<file path="config.mk">
export PLATFORM = asap7
export DESIGN_NAME = wb_stage
export DESIGN_NICKNAME = d
export VERILOG_FILES = /design/src/rtl/wb_pkg.sv /design/src/rtl/wb_stage_load_align.sv /design/src/rtl/wb_stage.sv
export SDC_FILE = /design/constraint.sdc
export NUM_CORES = 1
export LEC_CHECK = 0
export ABC_AREA = 1
export ABC_CLOCK_PERIOD_IN_PS = 367
export BUFFER_PORTS_ARGS = -buffer_cell BUFx2_ASAP7_75t_R
export CAP_MARGIN = 10
export CORE_UTILIZATION = 55
export CORNER = BC
export CTS_CLUSTER_SIZE = 16
export DETAILED_ROUTE_END_ITERATION = 6
export HOLD_SLACK_MARGIN = 15.0
export PLACE_DENSITY_LB_ADDON = 0.25
export SKIP_LAST_GASP = 1
export SYNTH_ARGS = -nofsm -noshare
export SYNTH_HDL_FRONTEND = slang
export SYNTH_SLANG_ARGS = --single-unit
</file>
<file path="constraint.sdc">
# times in ps, capacitances in fF
create_clock -name clk -period 367 [get_ports clk]
set_input_delay 110.1 -clock clk [delete_from_list [all_inputs] [get_ports clk]]
set_output_delay 110.1 -clock clk [all_outputs]
set_load 1 [all_outputs]
</file>
<file path="src/rtl/wb_pkg.sv">
// Shared definitions for the write-back stage.
// Load-type codes, stage states and register constants.
package wb_pkg;

  localparam logic [2:0] LD_LB  = 3'd0;
  localparam logic [2:0] LD_LBU = 3'd1;
  localparam logic [2:0] LD_LH  = 3'd2;
  localparam logic [2:0] LD_LHU = 3'd3;
  localparam logic [2:0] LD_LW  = 3'd4;

  localparam logic [4:0] REG_ZERO = 5'd0;

  typedef enum logic [1:0] {
    EMPTY   = 2'd0,
    ALU     = 2'd1,
    WAIT_LD = 2'd2
  } wb_state_t;

endpackage

</file>
<file path="src/rtl/wb_stage_load_align.sv">
// Load data lane extraction and extension.
// Purely combinational; also flags misaligned accesses.
module load_align
  import wb_pkg::*;
#(
  parameter int XLEN = 32
) (
  input  logic [2:0]      ld_type,
  input  logic [1:0]      off,
  input  logic [XLEN-1:0] rdata,
  output logic [XLEN-1:0] data,
  output logic            misaligned
);

  logic [7:0]  byte_l;
  logic [15:0] half_l;

  assign byte_l = rdata[8*off +: 8];
  assign half_l = off[1] ? rdata[31:16] : rdata[15:0];

  // Select lane, extend, and check alignment
  always_comb begin
    data       = rdata;
    misaligned = 1'b0;
    unique case (1'b1)
      (ld_type == LD_LB): begin
        data = {{(XLEN-8){byte_l[7]}}, byte_l};
      end
      (ld_type == LD_LBU): begin
        data = {{(XLEN-8){1'b0}}, byte_l};
      end
      (ld_type == LD_LH): begin
        data       = {{(XLEN-16){half_l[15]}}, half_l};
        misaligned = off[0];
      end
      (ld_type == LD_LHU): begin
        data       = {{(XLEN-16){1'b0}}, half_l};
        misaligned = off[0];
      end
      default: begin
        data       = rdata;
        misaligned = (off != 2'd0);
      end
    endcase
  end

endmodule

</file>
<file path="src/rtl/wb_stage.sv">
// Write-back stage: holds one retiring instruction,
// waits for load data, drives the register-file write.
module wb_stage
  import wb_pkg::*;
#(
  parameter int XLEN   = 32,
  parameter int RCNT_W = 32
) (
  input  logic              clk,
  input  logic              rst_n,
  input  logic              mem_valid,
  output logic              mem_ready,
  input  logic              mem_flush,
  input  logic              mem_reg_we,
  input  logic [4:0]        mem_rd,
  input  logic [XLEN-1:0]   mem_alu_res,
  input  logic              mem_is_load,
  input  logic [2:0]        mem_ld_type,
  input  logic              dmem_rvalid,
  input  logic [XLEN-1:0]   dmem_rdata,
  output logic              rf_we,
  output logic [4:0]        rf_waddr,
  output logic [XLEN-1:0]   rf_wdata,
  output logic              ld_pending,
  output logic [4:0]        ld_pending_rd,
  output logic              exc_misalign,
  output logic [RCNT_W-1:0] retire_cnt
);

  wb_state_t       state_q;
  wb_state_t       state_d;
  logic            reg_we_q;
  logic [4:0]      rd_q;
  logic [XLEN-1:0] alu_q;
  logic            is_load_q;
  logic [2:0]      ld_type_q;
  logic [1:0]      off_q;

  logic            completing;
  logic            capture;
  logic [XLEN-1:0] ld_data;
  logic            ld_mis;
  logic            mis;

  load_align #(.XLEN(XLEN)) u_align (
    .ld_type    (ld_type_q),
    .off        (off_q),
    .rdata      (dmem_rdata),
    .data       (ld_data),
    .misaligned (ld_mis)
  );

  assign completing = (state_q == ALU)
                    | ((state_q == WAIT_LD) & dmem_rvalid);
  assign mem_ready  = !((state_q == WAIT_LD) & !dmem_rvalid);
  assign capture    = mem_valid & mem_ready & !mem_flush;
  assign mis        = is_load_q & ld_mis;

  assign ld_pending    = (state_q == WAIT_LD);
  assign ld_pending_rd = ld_pending ? rd_q : REG_ZERO;

  // Register-file write port, zeroed when idle
  always_comb begin
    rf_we    = completing & reg_we_q & (rd_q != REG_ZERO) & !mis;
    rf_waddr = rd_q;
    rf_wdata = '0;
    if (rf_we)
      rf_wdata = is_load_q ? ld_data : alu_q;
  end

  // Next-state selection
  always_comb begin
    state_d = state_q;
    if (capture)
      state_d = mem_is_load ? WAIT_LD : ALU;
    else if (completing)
      state_d = EMPTY;
  end

  // State register
  always_ff @(posedge clk or negedge rst_n) begin
    if (!rst_n)
      state_q <= EMPTY;
    else
      state_q <= state_d;
  end

  // Captured instruction fields
  always_ff @(posedge clk or negedge rst_n) begin
    if (!rst_n) begin
      reg_we_q  <= 1'b0;
      rd_q      <= REG_ZERO;
      alu_q     <= '0;
      is_load_q <= 1'b0;
      ld_type_q <= 3'd0;
      off_q     <= 2'd0;
    end else if (capture) begin
      reg_we_q  <= mem_reg_we;
      rd_q      <= mem_rd;
      alu_q     <= mem_alu_res;
      is_load_q <= mem_is_load;
      ld_type_q <= mem_ld_type;
      off_q     <= mem_alu_res[1:0];
    end
  end

  // Retire counter and misalign exception pulse
  always_ff @(posedge clk or negedge rst_n) begin
    if (!rst_n) begin
      retire_cnt   <= '0;
      exc_misalign <= 1'b0;
    end else begin
      exc_misalign <= completing & mis;
      if (completing)
        retire_cnt <= retire_cnt + RCNT_W'(1);
    end
  end

endmodule

</file>
==> results_dict.tcl, run 1 <==
set metrics [dict create \
    path_clk_slew_ps 17 \
    die_x_um 14.14 \
    seq_area_frac_synth_pct 35.98 \
    ant_nets 0 \
    vias 6052 \
    finalClockSkew_ps 2.903 \
    grt-ovfl-total 0 \
    placed_area_um2 97.66 \
    ys_ff_latch 77 \
    fin_area_um2 99.95 \
    routedWlPerCell_um 1.883 \
    p_sw_share_pct 38.84 \
    startpoint_type "flip-flop" \
    pin_count 157 \
    hold_buffers 0 \
    dieArea_um2 200.1 \
    grt_pass1_wl_um 2753 \
    seqPwrFrac_pct 32.9 \
    firstDrtPassIters 4 \
    ir_drop_v 0.003338 \
    register_area_um2 29.19 \
    place_inst 922 \
    setup_viol 0 \
    wl_m4_um 215 \
    slowest_delay_ps 50 \
    drv_slew 0 \
    gp_congestion 0.5861 \
    rows 44 \
    cell_internal_pwr_mw 0.6747 \
    hold_ws_ps 39.49 \
    setup_tns_ps 0 \
    antenna_cells 0 \
    grt_max_degree 50 \
    rsz0062_at_grt "false" \
    finalHoldViolCount 0 \
    yosys.area_share.adder_pct 0 \
    arrival_ps 251 \
    totalPowerFinal_mw 1.103 \
    wl_m3_um 879 \
    synth_compound_area_share_pct 16.53 \
    yosys_warnings 1 \
    finish.utilization_pct 69.55 \
    max-slew-margin-rel_pct 56.71 \
    grt_usage_pct 10.92 \
    cpMaxStageDelayCell "DFFASRHQNx1" \
    synth_xor_area_share_pct 4.942 \
    final_layout_size_suffix_gt1_share_pct 34.04 \
    hold_path_class "reg2reg" \
    syn_area_um2 81.12 \
    root_buffer "BUFx4" \
    dp_hpwl_um 1416 \
    wl_m2_um 565 \
    synth.distinct_cells 28 \
    viasPerCell 6.438 \
    numCtsBuffers 9 \
    drv_cap 0 \
    p_clk_share_pct 20.6 \
    drt_iter0_markers 122 \
    clock-sinks 77 \
    fp.coreArea_um2 143.7 \
    wl_um 1770 \
    synthCells 616 \
    cp_data_required_time_ps 257 \
    drc 0 \
    finalCriticalPeriod_ps 360.8 \
    worstSetupPathType "reg2out" \
    cts_tree "done" \
    p_leak_nw 53.26 \
    fin_nets 929 \
    synth_comb_area_leader "simple AND/OR/NAND/NOR gates" \
    clock_latency_ps 47 \
    grt_pass1_vias 5873 \
    instances_no_fill 940 \
    yosys.area_share.simple_pct 35.24 \
    cts_max_path_buffers 2 \
    status "complete, no violations" \
    tightest_slew_ps 138.5 \
    finalWorstSetupSlack_ps 6.163 \
    portBuffers 156 \
    final.period_utilization_pct 98.32 \
    crit_chain "INVx1 > AO21x1 > AND3x1 > NOR2x2 > BUFx10 > NAND3x1 > NOR2x1 > BUFx2" \
    initial_core_util_pct 56.45 \
    die_h_um 14.14 \
    pwr-share-comb_pct 46.5 \
    htreeDepth 3 \
    setup.worst_path.end_class "primary output" \
    area_growth_pct 23.20 \
    power.density_nw_per_um2 11040 \
    fill_cells 783 \
    multi_input_area_um2 46.03 \
    syn_area_per_cell_um2 0.1317 \
    max_freq_mhz 2771 \
    power.switching_mw 0.4285 \
    crit_fanout 19 \
    dp_slack_ps 13.83 \
]
## per-layer routing
| metal | global-route usage, % | vias up | part of all wire, % |
|---|---|---|---|
| M4 | 4.109 | 106 | 12 |
| M1 | - | 2348 | - |
| M5 | 4.519 | 2 | 6.2 |
| M7 | 0 | - | 0 |
| M6 | 0 | 0 | 0 |
| M2 | 21.89 | 3209 | 32 |
| M3 | 22.90 | 387 | 50 |
## Yosys cell counts
| cell | number | area, um2 |
|---|---|---|
| OR2x2 | 12 | 1.050 |
| NAND3x2 | 1 | 0.2916 |
| DFFASRHQNx1 | 77 | 29.19 |
| AND5x1 | 1 | 0.1166 |
| BUFx4f | 3 | 0.3499 |
| NAND3x1 | 31 | 4.972 |
| AND3x1 | 10 | 0.8748 |
| AO21x1 | 86 | 7.523 |
| INVx3 | 1 | 0.07290 |
| AND2x2 | 22 | 1.925 |
| TIEHIx1 | 1 | 0.04374 |
| INVx2 | 2 | 0.1166 |
| AOI22x1 | 1 | 0.1458 |
| BUFx6f | 2 | 0.2916 |
| INVx1 | 63 | 2.756 |
| AND4x1 | 1 | 0.1021 |
| BUFx3 | 7 | 0.6124 |
| OA21x2 | 22 | 2.245 |
| OAI21x1 | 11 | 1.283 |
| OR3x1 | 2 | 0.1750 |
| AOI21x1 | 19 | 2.216 |
| NOR2x1 | 104 | 9.098 |
| BUFx2 | 23 | 1.677 |
| NAND2x2 | 5 | 0.7290 |
| NOR3x1 | 23 | 3.689 |
| NOR2x2 | 4 | 0.5832 |
| NAND2x1 | 57 | 4.986 |
| XOR2x2 | 25 | 4.010 |
## placed cells by master (no fill, tap or decap), types with 4 or more instances in the layout
cell	netlist	layout
BUFx4	0	9
NAND2x2	5	5
NOR2x2	4	4
OR2x2	12	12
BUFx3	7	20
INVx1	63	63
TIEHIx1	1	77
NOR3x1	23	23
NOR2x1	104	104
NAND3x1	31	31
AND3x1	10	9
NAND2x1	57	57
XOR2x2	25	25
BUFx2	23	156
OAI21x1	11	11
DFFASRHQNx1	77	77
BUFx6f	2	5
AO21x1	86	86
OA21x2	22	22
AND2x2	22	22
AOI21x1	19	19
## worst max-delay path, delay by kind of cell (launching register included)
kind,cells,cell delay [ps]
and+or+nand+nor,4,74
AOI/OAI and AO/OA,1,15
buffers and inverters,3,53
DFF,1,50
## kinds of logic (layout without fill, tap and decap cells)
group                  count (synthesis)  count (layout)
flip-flops                            77              77
AO/OA/AOI/OAI                        139             139
other                                  1              77
AND/OR/NAND/NOR                      273             273
buffers and inverters                101             261
XOR/XNOR                              25              25
## worst paths after layout
path	start	to	slack, ps	depth (start not counted)
worst max-delay path	ld_type_q[2]	rf_wdata[16]	6	8
worst min-delay path	retire_cnt[25]	retire_cnt[25]	39	1
worst max register to register	state_q[0]	retire_cnt[27]	133	9
worst min register to register	retire_cnt[25]	retire_cnt[25]	39	1
max in group asynchronous	rst_n	retire_cnt[6]	208	2
min in group asynchronous	rst_n	retire_cnt[27]	77	1
## registers in the layout, summed over array words and instances, names as in the netlist
name and cells:
exc_misalign 1, reg_we_q 1, ld_type_q 3, retire_cnt 32, rf_waddr 5, state_q 2, alu_q 32, is_load_q 1
## power by group through the flow
stage	Clock (mW)	Combinational [mW]	Sequential (mW)
after CTS	0.231	0.510	0.363
final	0.227	0.513	0.363
after global placement	0	0.499	0.370
after detailed placement	0	0.504	0.371
after global routing	0.240	0.535	0.366
after floorplan	0	0.404	0.365
## timing repair
item / CTS / global route
setup endpoints to repair: 32 / 23
pin swaps: 0 / 1
resized for setup: 1 / 0
gates cloned: 0 / 0
setup buffers: 2 / 3
## layout make-up
class	instances	share of cell area, %
multi-input combinational	437	46.05
inverter	66	2.947
tap	88	2.567
sequential	77	29.20
clock buffer	13	1.794
tie	77	3.370
timing repair buffer	182	14.06
No activity file was read; power rests on OpenSTA's default activity.
==> inputs of run 2 (changes only) <==
--- a/config.mk
+++ b/config.mk
@@ -9,8 +9,9 @@
 export ABC_CLOCK_PERIOD_IN_PS = 367
 export BUFFER_PORTS_ARGS = -buffer_cell BUFx2_ASAP7_75t_R
 export CAP_MARGIN = 10
-export CORE_UTILIZATION = 55
+export CORE_UTILIZATION = 56
 export CORNER = BC
+export CTS_BUF_LIST = BUFx4_ASAP7_75t_R BUFx8_ASAP7_75t_R
 export CTS_CLUSTER_SIZE = 16
 export DETAILED_ROUTE_END_ITERATION = 6
 export HOLD_SLACK_MARGIN = 15.0
==> run 2 against run 1 <==
Clock skew is essentially flat; utilization grew 0.95 points; critical path depth grew 2; sequential cell count is the same; hold slack lost 0.27 ps; clock-buffer cell count shrank 1; sequential power is essentially flat; global-route usage grew 0.13 points; critical path type unchanged; largest cell class unchanged; largest power group unchanged.
==> results_dict.tcl, run 2 (same netlist as run 1, synthesis figures left out) <==
set metrics [dict create \
    ant_nets 0 \
    worstRegToRegCells 9 \
    rows 44 \
    cts_tree "done" \
    mostFrequentLayoutCell "BUFx2" \
    drc 0 \
    arrival_ps 251 \
    final.period_utilization_pct 98.37 \
    final_layout_size_suffix_gt1_share_pct 34.77 \
    ir_drop_v 0.002601 \
    clock-sinks 77 \
    hold_buffers 0 \
    drt_iter0_markers 117 \
    htreeDepth 3 \
    finalCriticalPeriod_ps 361.0 \
    dieArea_um2 197.0 \
    fp.coreArea_um2 142.4 \
    multi_input_area_um2 46.16 \
    finalClockSkew_ps 2.951 \
    initial_core_util_pct 56.96 \
    status "complete, no violations" \
    grt-ovfl-total 0 \
    grt_pass1_wl_um 2780 \
    holdCritStartpoint "retire_cnt[25]" \
    drv_cap 0 \
    die_x_um 14.04 \
    die_h_um 14.04 \
    vias 5968 \
    crit_fanout 19 \
    hold_depth 1 \
    area_growth_pct 23.78 \
    m3_usage_pct 22.36 \
    p_leak_nw 53.64 \
    viasPerCell 6.295 \
    numCtsBuffers 9 \
    worstSetupEndpoint "rf_wdata[23]" \
    antenna_cells 0 \
    cp_data_required_time_ps 257 \
    hold_path_class "reg2reg" \
    fin_nets 934 \
    max_freq_mhz 2770 \
    drv_slew 0 \
    firstDrtPassIters 4 \
    top_usage_layer "M2" \
    layout_common_cells "156 x BUFx2, 104 x NOR2x1, 86 x AO21x1" \
    gp_congestion 0.5777 \
    power.density_nw_per_um2 10730 \
    path_clk_slew_ps 18 \
    rrSetupSlack_ps 133 \
    finalWorstSetupSlack_ps 5.979 \
    totalPowerFinal_mw 1.077 \
    pin_count 157 \
    routedWlPerCell_um 1.827 \
    m2_usage_pct 23.71 \
    dp_slack_ps 8.664 \
    grt_pass1_vias 5909 \
    startpoint "state_q[0]" \
    grt_max_degree 50 \
    setup_tns_ps 0 \
    finalHoldViolCount 0 \
    grt_usage_pct 11.05 \
    portBuffers 156 \
    finish.utilization_pct 70.51 \
    register_area_um2 29.19 \
    fill_cells 803 \
    worstSetupPathType "reg2out" \
    tightest_slew_ps 125.5 \
    setup.worst_path.end_class "primary output" \
    cts_max_path_buffers 2 \
    startpoint_type "flip-flop" \
    clock_latency_ps 48 \
    wl_um 1732 \
    m4_usage_pct 3.802 \
    rsz0062_at_grt "true" \
    root_buffer "BUFx4" \
    setup_viol 0 \
    r2r_start "state_q[0]" \
    max-slew-margin-rel_pct 60.79 \
    reg2reg_to "retire_cnt[27]" \
    dp_hpwl_um 1407 \
]
[run 2: cell count changes in the layout (fill, tap and decap cells not counted), sizes merged]
cell / delta
BUF: +4
INV: +4
[run 2: critical path, cell delays in order, from the launching register on]
cell and delay [ps]:
DFFASRHQNx1 48, INVx2 13, NOR2x2 15, NAND2x2 17, NAND2x2 10, INVx3 11, NOR2x2 15, BUFx12f 21
NAND3x1 15, NOR2x1 11, BUFx2 15
[run 2: how the worst min path moves through the flow]
| stage | endpoint | slack [ps] |
|---|---|---|
| after floorplan | retire_cnt[25] | 37 |
| after global placement | retire_cnt[25] | 38 |
| after detailed placement | retire_cnt[25] | 39 |
| after CTS | retire_cnt[25] | 40 |
| after global routing | retire_cnt[25] | 40 |
| final | retire_cnt[25] | 39 |
[run 2: through the flow]
step,cells,hold slack [ps],instance area (um2)
after floorplan,692,37.19,84.45
after global routing,948,40.20,100.4
final,948,39.23,100.4
after CTS,940,39.51,99.46
after global placement,923,38.38,97.86
after detailed placement,923,39.37,97.86
[run 2: per-layer routing]
metal / wire, um / vias to the layer above
M1: - / 2360
M2: 577 / 3127
M3: 857 / 386
M4: 197 / 93
M5: 97 / 2
M6: 3 / 0
M7: 0 / -
[run 2: layout make-up]
class	instances	area share, %
Clock buffer	12	1.220
Clock inverter	4	0.2904
Inverter	66	2.933
Multi-Input combinational cell	437	45.97
Sequential cell	77	29.07
Tap cell	88	2.556
Tie cell	77	3.354
Timing Repair Buffer	187	14.61
[run 2: power breakdown]
group,internal (mW),leakage (nW),switching [mW]
Sequential,0.317,8.83,0.0463
Combinational,0.238,43.7,0.282
Clock,0.0830,1.11,0.112
Total,0.637,53.6,0.440
[run 2: timing repair]
| action | 4_1_cts | 5_1_grt |
|---|---|---|
| pin swaps | 0 | 3 |
| endpoints found under the setup margin | 26 | 29 |
| setup buffers | 1 | 8 |
| gates resized for setup | 0 | 3 |
==> inputs of run 3 (changes only) <==
--- a/config.mk
+++ b/config.mk
@@ -9,7 +9,7 @@
 export ABC_CLOCK_PERIOD_IN_PS = 367
 export BUFFER_PORTS_ARGS = -buffer_cell BUFx2_ASAP7_75t_R
 export CAP_MARGIN = 10
-export CORE_UTILIZATION = 56
+export CORE_UTILIZATION = 50
 export CORNER = BC
 export CTS_BUF_LIST = BUFx4_ASAP7_75t_R BUFx8_ASAP7_75t_R
 export CTS_CLUSTER_SIZE = 16
==> run 3 against run 2 <==
Critical path depth is the same; register-to-register slack worse by 6 ps; first-iteration DRC count up 60%; global-route usage decreased by 0.78 points; cell count up 1.1%; hold slack improved by 0.60 ps; critical path type unchanged; non-clock buffer count grew 6; sequential share of layout area shrank 0.22 points; utilization decreased by 6.3 points; clock-buffer cell count is 1 lower.
==> results_dict.tcl, run 3 (same netlist as run 1, synthesis figures left out) <==
set metrics [dict create \
    clock-sinks 77 \
    die_h_um 14.74 \
    setup_tns_ps 0 \
    crit_fanout 8 \
    finalHoldViolCount 0 \
    setup.worst_path.end_class "primary output" \
    mostFrequentLayoutCell "BUFx2" \
    fp.coreArea_um2 157.6 \
    max_freq_mhz 2814 \
    cts_max_path_buffers 2 \
    antenna_cells 0 \
    wl_m2_um 608 \
    firstDrtPassIters 3 \
    wl_um 1801 \
    final.period_utilization_pct 96.83 \
    cts_tree "done" \
    fill_cells 898 \
    hold_path_class "reg2reg" \
    register_area_um2 29.19 \
    drc 0 \
    rows 46 \
    numCtsBuffers 9 \
    rsz0062_at_grt "true" \
    grt_usage_pct 10.27 \
    rrSetupSlack_ps 127 \
    root_buffer "BUFx4" \
    wl_m3_um 867 \
    finish.utilization_pct 64.19 \
    die_x_um 14.74 \
    drv_slew 0 \
    worstSetupPathType "reg2out" \
    final_layout_size_suffix_gt1_share_pct 35.33 \
    dp_hpwl_um 1445 \
    ir_drop_v 0.002632 \
    hold_ws_ps 39.83 \
    grt_pass1_wl_um 2827 \
    max-slew-margin-rel_pct 61.20 \
    tightest_slew_ps 124.2 \
    grt_max_degree 47 \
    viasPerCell 6.318 \
    power.density_nw_per_um2 10700 \
    dp_slack_ps 9.968 \
    grt-ovfl-total 0 \
    htreeDepth 3 \
    drv_cap 0 \
    startpoint_type "flip-flop" \
    setup_viol 0 \
    finalCriticalPeriod_ps 355.4 \
    drt_iter0_markers 187 \
    initial_core_util_pct 51.47 \
    layout_common_cells "156 x BUFx2, 103 x NOR2x1, 86 x AO21x1" \
    p_leak_nw 54.48 \
    area_growth_pct 24.71 \
    portBuffers 156 \
    finalWorstSetupSlack_ps 11.65 \
    status "complete, no violations" \
    hold_buffers 0 \
    gp_congestion 0.6188 \
    routedWlPerCell_um 1.880 \
    dieArea_um2 217.2 \
    multi_input_area_um2 46.15 \
    fin_nets 940 \
    pin_count 157 \
    totalPowerFinal_mw 1.082 \
    wl_m4_um 218 \
    finalClockSkew_ps 3.460 \
    ant_nets 0 \
    path_clk_slew_ps 18 \
    cp_data_required_time_ps 257 \
    arrival_ps 245 \
    vias 6053 \
    grt_pass1_vias 5909 \
    clock_latency_ps 49 \
]
==> run 3: cell count changes in the layout (fill, tap and decap cells not counted), sizes merged <==
cell,previous run,this run
BUF,199,204
INV,70,71
==> run 3: stage by stage <==
stage                     instance area [um2]  instances
after floorplan                         84.45        692
after global placement                  98.33        931
after detailed placement                98.33        931
after CTS                               100.2        951
after global routing                    101.2        958
final                                   101.2        958
==> run 3: final timing paths <==
check                               start  depth (start not counted)        endpoint
max                            state_q[0]                         10    rf_wdata[30]
min                        retire_cnt[25]                          1  retire_cnt[25]
max reg2reg                    state_q[0]                          8        alu_q[2]
min reg2reg                retire_cnt[25]                          1  retire_cnt[25]
max in group asynchronous           rst_n                          2   retire_cnt[5]
min in group asynchronous           rst_n                          1  retire_cnt[18]
==> run 3: what timing repair did <==
item                                   in CTS  in global routing
setup buffers                               4                  7
resized for setup                           0                  9
pin swaps                                   1                  1
endpoints found under the hold margin       0                  0
setup endpoints to repair                  33                 26
==> run 3: power by group <==
| part | switching [mW] | total (mW) | internal, mW |
|---|---|---|---|
| clock | 0.111 | 0.193 | 0.0819 |
| sequential | 0.0454 | 0.362 | 0.317 |
| combinational | 0.284 | 0.528 | 0.244 |
==> run 3: final cells by class <==
type                       instances  share of cell area, %
clock buffer                      11                  1.182
clock inverter                     5                 0.3026
inverter                          66                  2.911
multi-input combinational        437                  45.61
sequential                        77                  28.85
tap                               92                  2.652
tie                               77                  3.329
timing repair buffer             193                  15.16
==> run 3: per-layer routing <==
layer,track usage (%),up-vias,part of all wire [%]
M1,-,2373,-
M2,22.01,3227,34
M3,20.42,364,48
M4,3.984,89,12
M5,3.996,0,5.9
M6,0,0,0
M7,0,-,0
==> run 3: critical path, stage by stage, from the launching register on <==
cell and delay, ps:
DFFASRHQNx1 49, INVx2 15, NOR2x2 15, NAND2x2 13
NAND2x2 9, INVx3 8, NOR2x2 20, BUFx6f 25
NAND3x1 12, NOR2x1 12, BUFx2 15
